$ cat config.mk
export PLATFORM = asap7
export DESIGN_NAME = cla_nibble_serial_ctrl
export DESIGN_NICKNAME = d
export VERILOG_FILES = /design/src/rtl/cla_nibble_serial_ctrl_pkg.sv /design/src/rtl/cla_nibble_serial_ctrl_bit_4_cla.sv /design/src/rtl/cla_nibble_serial_ctrl.sv
export SDC_FILE = /design/constraint.sdc
export NUM_CORES = 1
export LEC_CHECK = 0
export BUFFER_PORTS_ARGS = -buffer_cell BUFx2_ASAP7_75t_R
export CAP_MARGIN = 20
export CORE_UTILIZATION = 35
export CORNER = BC
export CTS_BUF_LIST = BUFx16f_ASAP7_75t_R
export CTS_CLUSTER_SIZE = 24
export DETAILED_ROUTE_END_ITERATION = 16
export HOLD_SLACK_MARGIN = 12.0
export PLACE_DENSITY = 0.66
export SLEW_MARGIN = 20
export SYNTH_ARGS = -nofsm -noshare
export SYNTH_HDL_FRONTEND = slang
export SYNTH_SLANG_ARGS = --single-unit
$ cat constraint.sdc
# times in ps, capacitances in fF
create_clock -name clk -period 250 [get_ports clk]
set_input_delay 37.5 -clock clk [delete_from_list [all_inputs] [get_ports clk]]
set_output_delay 37.5 -clock clk [all_outputs]
set_load 1 [all_outputs]
$ cat src/rtl/cla_nibble_serial_ctrl_pkg.sv
// Shared definitions for the nibble-serial carry-lookahead adder controller.
// Holds the FSM encoding, slice width and counter sizing helper.
package cla_nibble_serial_ctrl_pkg;

    localparam int unsigned NIBBLE_W = 4;

    // Encoding 2'd3 is never produced and is decoded as IDLE
    typedef enum logic [1:0] {
        IDLE = 2'd0,
        RUN  = 2'd1,
        DONE = 2'd2
    } state_t;

    function automatic int unsigned cnt_width(input int unsigned nibbles);
        return (nibbles > 1) ? $clog2(nibbles) : 1;
    endfunction

endpackage

$ cat src/rtl/cla_nibble_serial_ctrl_bit_4_cla.sv
// Purely combinational 4-bit carry-lookahead adder slice.
// Carries are computed from generate/propagate terms, not rippled.
module bit_4_cla
    import cla_nibble_serial_ctrl_pkg::*;
(
    input  logic [NIBBLE_W-1:0] a,
    input  logic [NIBBLE_W-1:0] b,
    input  logic                cin,
    output logic [NIBBLE_W-1:0] sum,
    output logic                cout
);

    logic [NIBBLE_W-1:0] g;
    logic [NIBBLE_W-1:0] p;
    logic [NIBBLE_W:0]   c;

    assign g = a & b;
    assign p = a ^ b;

    assign c[0] = cin;
    assign c[1] = g[0] | (p[0] & cin);
    assign c[2] = g[1] | (p[1] & g[0]) | (p[1] & p[0] & cin);
    assign c[3] = g[2] | (p[2] & g[1]) | (p[2] & p[1] & g[0])
                | (p[2] & p[1] & p[0] & cin);
    assign c[4] = g[3] | (p[3] & g[2]) | (p[3] & p[2] & g[1])
                | (p[3] & p[2] & p[1] & g[0])
                | (p[3] & p[2] & p[1] & p[0] & cin);

    assign sum  = p ^ c[NIBBLE_W-1:0];
    assign cout = c[NIBBLE_W];

endmodule

$ cat src/rtl/cla_nibble_serial_ctrl.sv
// Adds WIDTH-bit operands one nibble per cycle through a single shared
// 4-bit CLA slice, LSB nibble first, with valid/ready on both sides.
module cla_nibble_serial_ctrl
    import cla_nibble_serial_ctrl_pkg::*;
#(
    parameter int unsigned WIDTH = 16
) (
    input  logic             clk,
    input  logic             rst,
    input  logic             in_valid,
    output logic             in_ready,
    input  logic [WIDTH-1:0] a,
    input  logic [WIDTH-1:0] b,
    input  logic             cin,
    output logic             out_valid,
    input  logic             out_ready,
    output logic [WIDTH-1:0] sum,
    output logic             cout,
    output logic             ovf,
    output logic             busy
);

    localparam int unsigned NIBBLES = WIDTH / NIBBLE_W;
    localparam int unsigned CNT_W   = cnt_width(NIBBLES);
    localparam logic [CNT_W-1:0] CNT_LAST = CNT_W'(NIBBLES - 1);

    state_t state;
    state_t state_n;

    logic             accept_c;
    logic             step_c;
    logic             last_c;
    logic             release_c;

    logic [WIDTH-1:0] op_a;
    logic [WIDTH-1:0] op_b;
    logic [WIDTH-1:0] res;
    logic             carry_r;
    logic [CNT_W-1:0] cnt;
    logic             a_msb;
    logic             b_msb;

    logic [NIBBLE_W-1:0] slice_sum;
    logic                slice_cout;

    bit_4_cla u_slice (
        .a    (op_a[NIBBLE_W-1:0]),
        .b    (op_b[NIBBLE_W-1:0]),
        .cin  (carry_r),
        .sum  (slice_sum),
        .cout (slice_cout)
    );

    always_ff @(posedge clk) begin
        if (rst) begin
            state <= IDLE;
        end else begin
            state <= state_n;
        end
    end

    // Next state plus the datapath strobes; in_ready and busy decode state directly
    always_comb begin
        state_n   = state;
        in_ready  = 1'b0;
        busy      = 1'b0;
        accept_c  = 1'b0;
        step_c    = 1'b0;
        last_c    = 1'b0;
        release_c = 1'b0;
        case (state)
            RUN: begin
                busy   = 1'b1;
                step_c = 1'b1;
                if (cnt == CNT_LAST) begin
                    last_c  = 1'b1;
                    state_n = DONE;
                end
            end
            DONE: begin
                busy = 1'b1;
                if (out_ready) begin
                    release_c = 1'b1;
                    state_n   = IDLE;
                end
            end
            default: begin
                in_ready = 1'b1;
                if (in_valid) begin
                    accept_c = 1'b1;
                    state_n  = RUN;
                end else begin
                    state_n = IDLE;
                end
            end
        endcase
    end

    // Operand shifters, carry, nibble counter and result registers
    always_ff @(posedge clk) begin
        if (rst) begin
            op_a      <= '0;
            op_b      <= '0;
            res       <= '0;
            carry_r   <= 1'b0;
            cnt       <= '0;
            a_msb     <= 1'b0;
            b_msb     <= 1'b0;
            sum       <= '0;
            cout      <= 1'b0;
            ovf       <= 1'b0;
            out_valid <= 1'b0;
        end else begin
            if (accept_c) begin
                op_a    <= a;
                op_b    <= b;
                carry_r <= cin;
                cnt     <= '0;
                a_msb   <= a[WIDTH-1];
                b_msb   <= b[WIDTH-1];
            end
            if (step_c) begin
                op_a    <= {{NIBBLE_W{1'b0}}, op_a[WIDTH-1:NIBBLE_W]};
                op_b    <= {{NIBBLE_W{1'b0}}, op_b[WIDTH-1:NIBBLE_W]};
                res     <= {slice_sum, res[WIDTH-1:NIBBLE_W]};
                carry_r <= slice_cout;
                cnt     <= cnt + CNT_W'(1);
            end
            // Final nibble lands straight in the output register
            if (last_c) begin
                sum       <= {slice_sum, res[WIDTH-1:NIBBLE_W]};
                cout      <= slice_cout;
                ovf       <= (a_msb == b_msb) && (slice_sum[NIBBLE_W-1] != a_msb);
                out_valid <= 1'b1;
                cnt       <= '0;
            end
            if (release_c) begin
                out_valid <= 1'b0;
            end
        end
    end

endmodule
# Yosys cells after proc, flatten, opt, wreduce, memory -nomap -nowiden
# Index checks and enable logic that the tools add are counted.
[classes]
n_bitwise = 29
add_sub_neg = 1
eq_ne = 7
reduce_logical = 7
muxes = 21
[ops]
columns = ["cell", "count"]
rows = [
  ["$mux 12", 4],
  ["$and 1x1->1", 16],
  ["$mux 1", 12],
  ["$or 1x1->1", 10],
  ["$mux 2", 4],
  ["$reduce_or 2->1", 4],
  ["$xor 4x4->4", 2],
  ["$and 4x4->4", 1],
  ["$eq 2x2->1 const B", 2],
  ["$ne 2x2->1 const B", 2],
  ["$pmux 2 s2", 1],
  ["$add 2x1->2 const B", 1],
  ["$eq 2x1->1 const B", 1],
  ["$reduce_and 2->1", 1],
  ["$reduce_bool 2->1", 1],
  ["$eq 1x1->1", 1],
  ["$logic_and 1x1->1", 1],
  ["$ne 1x1->1", 1],
]
[totals]
elab_cells = 79
inputBits = 37
ff_bits = 74
output_inout_bits = 21

# Logic depth before layout (Yosys ltp)
# Gate-level depths: netlist (run 1).
[logic_depth]
depth_word = 8
depth_mapped = 7
depth_no_buf = 7

# Cells and area by module
# A second synthesis (run 1) with hierarchy kept.
[hier_totals]
cells_unflattened = 326
area_unflattened_um2 = 45.096
[modules_own_cells]
columns = ["mod", "seq_area_each_um2", "area_per_inst_um2", "instances", "cells_per_inst"]
rows = [
  ["cla_nibble_serial_ctrl", 20.412, 43.448, 1, 313],
  ["bit_4_cla", 0.000, 1.648, 1, 13],
]

# Worst setup path after synthesis (run 1)
# OpenSTA, ideal clock, no wires.
[synth_timing]
path_kind = "flip-flop to flip-flop"
startpoint = "register op_b[0]"
endpoint = "register sum[14]"
path_slack_ps = 36.7
setup_time_ps = 10.1
path_buffers = 0
path_stages_with_launch = 8
arrival_time_ps = 203.2
required_ps = 239.9
period_less_slack_ps = 213.3
path_cell_list = "DFFHQNx1 > INVx1 > FAx1 > FAx1 > XNOR2x1 > XNOR2x2 > OR4x1 > OA211x2"
[synth_between]
elab_chain_len = 5
elab_cells_between_ends = 8
cone_classes = "bitwise: 8"
[synth_lines]
columns = ["item", "line_no", "text"]
rows = [
  ["start: declaration", "cla_nibble_serial_ctrl.sv:36", "logic [WIDTH-1:0] op_b;"],
  ["start signal: assignment", "cla_nibble_serial_ctrl.sv:124", "op_b <= {{NIBBLE_W{1'b0}}, op_b[WIDTH-1:NIBBLE_W]};"],
  ["$and 4x4->4 / $xor 4x4->4 (equally long branches)", "cla_nibble_serial_ctrl_bit_4_cla.sv:17, cla_nibble_serial_ctrl_bit_4_cla.sv:18", ""],
  ["$and 1x1->1", "cla_nibble_serial_ctrl_bit_4_cla.sv:22", "assign c[2] = g[1] | (p[1] & g[0]) | (p[1] & p[0] & cin);"],
  ["$or 1x1->1 / $and 1x1->1 (equally long branches)", "cla_nibble_serial_ctrl_bit_4_cla.sv:22", ""],
  ["$or 1x1->1 *", "cla_nibble_serial_ctrl_bit_4_cla.sv:22", ""],
  ["$xor 4x4->4 *", "cla_nibble_serial_ctrl_bit_4_cla.sv:29", "assign sum = p ^ c[NIBBLE_W-1:0];"],
  ["end signal: assignment", "cla_nibble_serial_ctrl.sv:131", "sum <= {slice_sum, res[WIDTH-1:NIBBLE_W]};"],
  ["end: declaration", "cla_nibble_serial_ctrl.sv:17", "output logic [WIDTH-1:0] sum,"],
]
# Mark *: on every way between the ends. The rest lies on a longest branch, timed or not.
# A chain may end at the register's enable or synchronous reset.

# Final worst setup path (run 1)
[layout_timing]
startpoint = "register state[1]"
endpoint = "output in_ready"
[layout_between]
elab_chain_len = 3
elab_cells_between_ends = 4
cone_classes = "eq/ne: 2; mux: 1; reduce/logical: 1"
[layout_lines]
columns = ["item", "line_no", "text"]
rows = [
  ["start: declaration", "cla_nibble_serial_ctrl.sv:27", "state_t state;"],
  ["start signal: assignment", "cla_nibble_serial_ctrl.sv:58", "state <= state_n;"],
  ["$eq 2x2->1 / $eq 2x1->1 (equally long branches)", "cla_nibble_serial_ctrl.sv:71", "case (state)"],
  ["$reduce_or 2->1 (no line) *", "-", ""],
  ["$mux 1 *", "cla_nibble_serial_ctrl.sv:71", ""],
  ["end: declaration", "cla_nibble_serial_ctrl.sv:11", "output logic in_ready,"],
]
# Marks and branches as above.

==> results of run 1 <==
[cells by family after synthesis]
group	synth area share [%]
XOR/XNOR	1.438
flip-flops	44.74
adder cells (fa/ha/maj)	1.182
buffers and inverters	10.51
AO/OA/AOI/OAI	26.97
AND/OR/NAND/NOR	15.15
[per-stage QoR]
stage               hold slack, ps  instance area (um2)  total power (W)
floorplan                    34.47                45.62        0.0006042
global placement             35.36                50.26        0.0006184
detailed placement           35.58                50.26        0.0006192
CTS                          16.74                53.49         0.001130
global route                 17.80                53.49         0.001153
finish                       18.45                53.49         0.001124
[area by class of cell]
| class | count | area share [%] |
|---|---|---|
| Sequential cell | 70 | 38.16 |
| Multi-Input combinational cell | 187 | 38.16 |
| Timing Repair Buffer | 61 | 8.422 |
| Clock buffer | 9 | 5.397 |
| Inverter | 57 | 4.742 |
| Tap cell | 82 | 4.470 |
| Clock inverter | 7 | 0.6541 |
[metal layers]
metal	global-route usage, %	part of all wire (%)	wire, um	vias up
M6	0	0	0	0
M1	-	-	-	1248
M5	2.155	3.0	25	0
M4	3.283	9.3	77	27
M2	13.94	42	351	1623
M3	10.42	45	374	144
M7	0	0	0	-
[how the worst min path moves through the flow]
stage / from / to / slack (ps) / cells after the start
2_1_floorplan: sum[0] / sum[0] / 34 / 1
3_3_place_gp: sum[2] / sum[2] / 35 / 1
3_5_place_dp: sum[0] / sum[0] / 36 / 1
4_1_cts: rst / carry_r / 17 / 2
5_1_grt: rst / carry_r / 18 / 2
6_report: rst / carry_r / 18 / 2
[cell usage after synthesis, drive strengths merged]
cell type,number
AND2,4
AO221,4
AOI21,2
NAND2,27
AO32,24
OR3,1
AO22,5
AO21,3
OAI22,8
XNOR2,2
MAJ,1
OA22,1
AND5,1
OAI21,4
NOR2,29
FA,2
INV,57
AND4,1
AOI211,1
OA211,27
OR2,4
DFFHQN,70
AND3,5
OR4,3
BUF,24
OA21,26
XOR2,2
[state kept, by name, indices dropped and copies added, names as in the netlist]
register and flops:
op_a 16, op_b 16, sum 16, res 12, cnt 2, state 2
a_msb 1, b_msb 1, carry_r 1, cout 1, out_valid 1, ovf 1
[where the power goes]
group          internal [W]  switching, W  leakage, nW
Clock              0.000333      0.000182         3.10
Combinational     0.0000638     0.0000660         17.5
Sequential         0.000459     0.0000216         11.4
Total              0.000855      0.000269         32.0
[worst max-delay path, cell delays in order (launching register included)]
cell      delay (ps)
DFFHQNx1          66
XOR2x2            43
INVx3             17
BUFx2             22
==> flow_summary.toml, run 1 <==
[run_status]
status = "complete, no violations"

[pwr]
p_leak_nw = 31.98
vdd_ir_drop_max_uv = 5792
p_per_area_nw_per_um2 = 21020

[clock_tree]
clk_pin_slew_ps = 8
cts_hold_buf = 0
clockRootBuffer = "BUFx16f"
clock_sinks = 70
ctsResizeCount = 0
numCtsBuffers = 9
post-cts-setup-buffers = 0
insertion_delay_ps = 37
cts_tree = "done"
cts_htree_levels = 3
cts_buffer_depth = 2

[worst_setup_path]
timing.rr.start = "op_b[0]"
cp-start-kind = "flip-flop"
path_class = "reg -> out"
rrSetupSlack_ps = 34
end_kind = "output pin"
r2r_end = "sum[14]"
worstPathMaxFanout = 25
crit_arrival_ps = 190
startpoint = "state[1]"
worstSetupEndpoint = "in_ready"
reg2reg_depth = 7
critPathRequiredTime_ps = 213

[detailed_routing]
via_count = 3042
vias_per_cell = 6.431
drt_iter0_drc = 57
wire_per_inst_um = 1.751
drc = 0
ant_nets = 0
postRouteWirelength_um = 828
drt-pass1-iter-count = 4

[synth]
syn_inst = 338
ys_seq_area_share_pct = 44.74
yosys.area.top_type = "DFFHQNx1"
ys_warn_count = 1
yosys-top-cells-area = "DFFHQNx1 45%, OA211x2 6.9%, AO32x1 6.1%"
syn_nets = 377
ys_ff_latch = 70
syn_area_um2 = 45.62
synth_top_area_share_pct = 44.74
yosysUniqueCellTypes = 38
syn_area_per_cell_um2 = 0.1350

[die]
dieWidth_um = 13.42
die_h_um = 13.42
rows = 41
ioPinCount = 58
core_area_um2 = 125.5
dieArea_um2 = 180.0
initial_core_util_pct = 36.34

[final_layout]
multi_input_area_um2 = 20.41
fillers = 627
num-nets-final = 425
fin_cells = 473
final_util_pct = 42.61
drive_above_1_share_pct = 37.08
num_antenna_cells = 0
final_common_cell = "DFFHQNx1"
most-common-layout-cells = "70 x DFFHQNx1, 59 x INVx1, 57 x BUFx2"
regArea_um2 = 20.41
area_growth_pct = 17.26

[global_routing]
grt_max_degree = 34
first_global_vias = 2904
grt.total_usage_pct = 6.000
grt_pass1_wl_um = 1373
gr-total-overflow = 0

[timing]
finalSetupTns_ps = 0
skew_ps = 2.518
slew_headroom_pct = 66.68
final_hold_viol_count = 0
fin_ws_ps = 22.03
post-route-min-period_ps = 228.0
rsz0062_at_grt = "no"
finalSetupViolCount = 0
tightest_slew_ps = 106.6
fmax_mhz = 4387
final.period_utilization_pct = 91.19
drv_slew = 0

[place]
globalplace.congestion = 0.5486
portBuffers = 57
hpwl_um = 586.9
dpl_worst_slack_ps = 30.15
placedCellCount = 457

[run]
cap_violations = 0

[min_path]
hp-class = "in -> reg"
(Power assumes the default switching activity.)
==> inputs of run 2 (changes only) <==
- PLACE_DENSITY: 0.66 -> 0.53
==> run 2 against run 1 <==
  * Combinational power about the same
  * Global-route usage up 0.36 points
  * Utilization up 0.78 points
  * Fmax down 1.5%
  * First-iteration DRC count up 96%
  * Die area unchanged
  * Design area up 1.8%
  * Critical path type unchanged
  * Largest power group unchanged
==> flow_summary.toml, run 2 (synthesis gave the netlist of run 1 again) <==
[detailed_routing]
wl_m2_um = 403
drt_iter0_drc = 112
via_count = 3062
vias_per_cell = 6.474
ant_nets = 0
m3_wirelength_um = 381
routed-wl-m4_um = 65
drc = 0
postRouteWirelength_um = 891
wire_per_inst_um = 1.884
drt-pass1-iter-count = 4

[pwr]
vdd_ir_drop_max_uv = 5971
p_leak_nw = 32.61
p_per_area_nw_per_um2 = 22210

[worst_setup_path]
max_stage_delay_ps = 68
startpoint = "state[1]"
timing.rr.start = "op_b[0]"
crit_buf_inv = 2
critPathRequiredTime_ps = 213
critPathTopFamily = "flip-flops"
path_class = "reg -> out"
end_kind = "output pin"
crit_path_top_delay_cell = "DFFHQNx1"
cp-start-kind = "flip-flop"
crit_arrival_ps = 194
path_cells = "XOR2x2 > INVx3 > BUFx2"
worstPathMaxFanout = 25

[clock_tree]
ctsResizeCount = 0
clockRootBuffer = "BUFx16f"
cts_hold_buf = 0
post-cts-setup-buffers = 0
cts_buffer_depth = 2
insertion_delay_ps = 38
numCtsBuffers = 9
clock_sinks = 70
cts_htree_levels = 3
cts_tree = "done"
clk_pin_slew_ps = 9

[global_routing]
grt_pass1_wl_um = 1441
gr-total-overflow = 0
grt_max_degree = 34
first_global_vias = 2989
grt.total_usage_pct = 6.356

[timing]
post-route-min-period_ps = 231.5
tightest_slew_ps = 109.2
skew_ps = 4.085
drv_slew = 0
rsz0062_at_grt = "no"
fmax_mhz = 4320
finalSetupViolCount = 0
finalSetupTns_ps = 0
final.period_utilization_pct = 92.58
final_hold_viol_count = 0
hold-worst-slack_ps = 17.45
fin_ws_ps = 18.54
slew_headroom_pct = 65.88

[die]
core_area_um2 = 125.5
ioPinCount = 58
dieWidth_um = 13.42
die_h_um = 13.42
initial_core_util_pct = 36.34
dieArea_um2 = 180.0
rows = 41

[final_layout]
most-common-layout-cells = "70 x DFFHQNx1, 57 x BUFx2, 55 x INVx1"
largestRegisters = "op_a x16, op_b x16, sum x16"
num_antenna_cells = 0
final_common_cell = "DFFHQNx1"
area_growth_pct = 19.40
final_util_pct = 43.39
drive_above_1_share_pct = 38.11
num-nets-final = 425

[place]
globalplace.congestion = 0.5467
portBuffers = 57
hpwl_um = 613.1
dpl_worst_slack_ps = 30.40

[min_path]
hold_path_startpoint = "out_ready"
hp-class = "in -> reg"

[run]
cap_violations = 0

[run_status]
status = "complete, no violations"
## run 2: cell types whose count changed in the layout (fill, tap and decap cells not counted), sizes merged
cell / before / now
INV: 64 / 61
BUF: 70 / 71
CKINVDC: 0 / 2
## run 2: layer usage
layer  part of all wire, %  track usage (%)
M3                      43            10.86
M6                       0                0
M5                     4.5            2.850
M2                      45            15.14
M7                       0                0
M4                     7.3            2.751
## run 2: where the power goes
part / switching [W] / leakage, nW / internal, W
Sequential: 0.0000219 / 11.4 / 0.000457
Clock: 0.000220 / 3.73 / 0.000380
Combinational: 0.0000671 / 17.5 / 0.0000639
Total: 0.000309 / 32.6 / 0.000901
## run 2: worst paths after layout
check,end,slack [ps],cells past startpoint
setup / recovery,in_ready,19,3
hold / removal,state[1],17,3
setup reg to reg,sum[14],32,7
hold reg to reg,sum[8],35,1
## run 2: worst register-to-register path, stage by stage, from the launching register on
cell and delay (ps):
DFFHQNx1 39, INVx1 14, FAx1 29, FAx1 31, XNOR2x1 20, XNOR2x2 28
OR4x1 25, OA211x2 25
## run 2: stage by stage
step           cell area, um2   power, W  cells
2_1_floorplan           45.62  0.0006042    338
3_3_place_gp            50.26  0.0006212    457
3_5_place_dp            50.26  0.0006214    457
4_1_cts                 54.47   0.001218    473
5_1_grt                 54.47   0.001240    473
6_report                54.47   0.001210    473
## run 2: layout make-up
cell class	count	area [um2]
clock inverter	6	1.006
inverter	57	2.537
clock buffer	10	3.208
timing repair buffer	61	4.505
sequential	70	20.41
fill	665	71.06
tap	82	2.391
multi-input combinational	187	20.41
==> inputs of run 3 (changes only) <==
- CORE_UTILIZATION: 35 -> 55
- PLACE_DENSITY: 0.53 -> 0.77
==> run 3 against run 2 <==
  * Sequential cell count stayed put
  * Highest routed layer unchanged
  * Largest cell class unchanged
  * Clock power up 2%
  * Critical path depth unchanged
  * Clock skew fell by 0.69 ps
  * Register-to-register slack about the same
  * Largest power group unchanged
==> flow_summary.toml, run 3 (synthesis gave the netlist of run 1 again) <==
[timing]
final.period_utilization_pct = 91.81
rsz0062_at_grt = "no"
drv_slew = 0
slew_headroom_pct = 65.82
tightest_slew_ps = 109.4
finalSetupViolCount = 0
fmax_mhz = 4357
final_hold_viol_count = 0
fin_ws_ps = 20.46
finalSetupTns_ps = 0
skew_ps = 3.393
post-route-min-period_ps = 229.5

[clock_tree]
cts_buffer_depth = 2
cts_tree = "done"
numCtsBuffers = 9
clock_sinks = 70
cts_htree_levels = 3
clk_pin_slew_ps = 9
cts_hold_buf = 0
clockRootBuffer = "BUFx16f"
post-cts-setup-buffers = 0
ctsResizeCount = 0
insertion_delay_ps = 37

[detailed_routing]
routed-wl-m4_um = 89
drt_iter0_drc = 83
drt-pass1-iter-count = 4
vias_per_cell = 7.035
m3_wirelength_um = 381
ant_nets = 0
wire_per_inst_um = 1.781
wl_m2_um = 314
via_count = 3215
drc = 0
postRouteWirelength_um = 814

[worst_setup_path]
critPathRequiredTime_ps = 213
worstPathMaxFanout = 25
reg2reg_depth = 7
path_class = "reg -> out"
max_stage_delay_ps = 67
rrSetupSlack_ps = 32
path_cells = "XOR2x2 > INVx3 > BUFx2"
end_kind = "output pin"
crit_arrival_ps = 192
cp-start-kind = "flip-flop"
crit_path_top_delay_cell = "DFFHQNx1"

[die]
core_area_um2 = 80.83
die_h_um = 11.11
ioPinCount = 58
rows = 33
initial_core_util_pct = 56.44
dieArea_um2 = 123.4
dieWidth_um = 11.11

[final_layout]
largestRegisters = "op_a x16, op_b x16, sum x16"
area_growth_pct = 19.05
final_common_cell = "DFFHQNx1"
num_antenna_cells = 0
most-common-layout-cells = "70 x DFFHQNx1, 57 x BUFx2, 55 x INVx1"
drive_above_1_share_pct = 38.11
num-nets-final = 425
fin_area_um2 = 54.31

[pwr]
totalPowerFinal_w = 0.001221
vdd_ir_drop_max_uv = 7989
p_leak_nw = 32.71
p_per_area_nw_per_um2 = 22480

[global_routing]
grt_max_degree = 34
grt.total_usage_pct = 8.404
gr-total-overflow = 0
first_global_vias = 2995
grt_pass1_wl_um = 1349

[run]
cap_violations = 0

[place]
globalplace.congestion = 0.5945
dpl_worst_slack_ps = 29.77
portBuffers = 57
hpwl_um = 574.9
place_area_um2 = 49.79

[min_path]
hp-class = "in -> reg"
hold_path_depth = 3

[run_status]
status = "complete, no violations"
[run 3: changes by cell type in the layout (fill, tap and decap cells not counted), sizes merged]
cell,change
INV,-1
CKINVDC,+1
[run 3: power by group]
part           switching, W  internal [W]  leakage (nW)
Sequential        0.0000223      0.000457          11.4
Combinational     0.0000670     0.0000638          17.5
Clock              0.000226      0.000384          3.83
[run 3: layout make-up]
type / instances / area [um2]
fillers: 409 / 26.52
clock buffers: 10 / 3.208
repair buffers: 61 / 4.505
inverters: 57 / 2.537
multi-input cells: 187 / 20.41
clock inverters: 6 / 1.312
well taps: 66 / 1.925
flip-flops and latches: 70 / 20.41
[run 3: routing by layer]
layer,up-vias,part of all wire [%],track usage (%)
M1,1248,-,-
M2,1743,39,19.07
M3,193,47,15.53
M4,31,11,3.548
M5,0,3.6,3.106
M6,0,0,0
M7,-,0,0
[run 3: worst max-delay path: cells and delay by family (launching register included)]
| family | cells | cell delay, ps |
|---|---|---|
| buffers and inverters | 2 | 41 |
| DFF | 1 | 67 |
| xor gates and xnor gates | 1 | 43 |
[run 3: path summary, 6_finish.rpt]
check                  end       from
hold reg to reg     sum[0]     sum[0]
hold / removal    state[1]  out_ready
setup / recovery  in_ready   state[1]
setup reg to reg   sum[14]    op_b[0]
[run 3: through the flow]
| stage | utilization [%] | hold WS [ps] | cells |
|---|---|---|---|
| after floorplan | - | 34.47 | 338 |
| after global placement | 61.60 | 35.35 | 441 |
| after detailed placement | 61.60 | 35.61 | 441 |
| after CTS | 67.19 | 18.18 | 457 |
| after global routing | 67.19 | 17.77 | 457 |
| final | 67.19 | 18.37 | 457 |
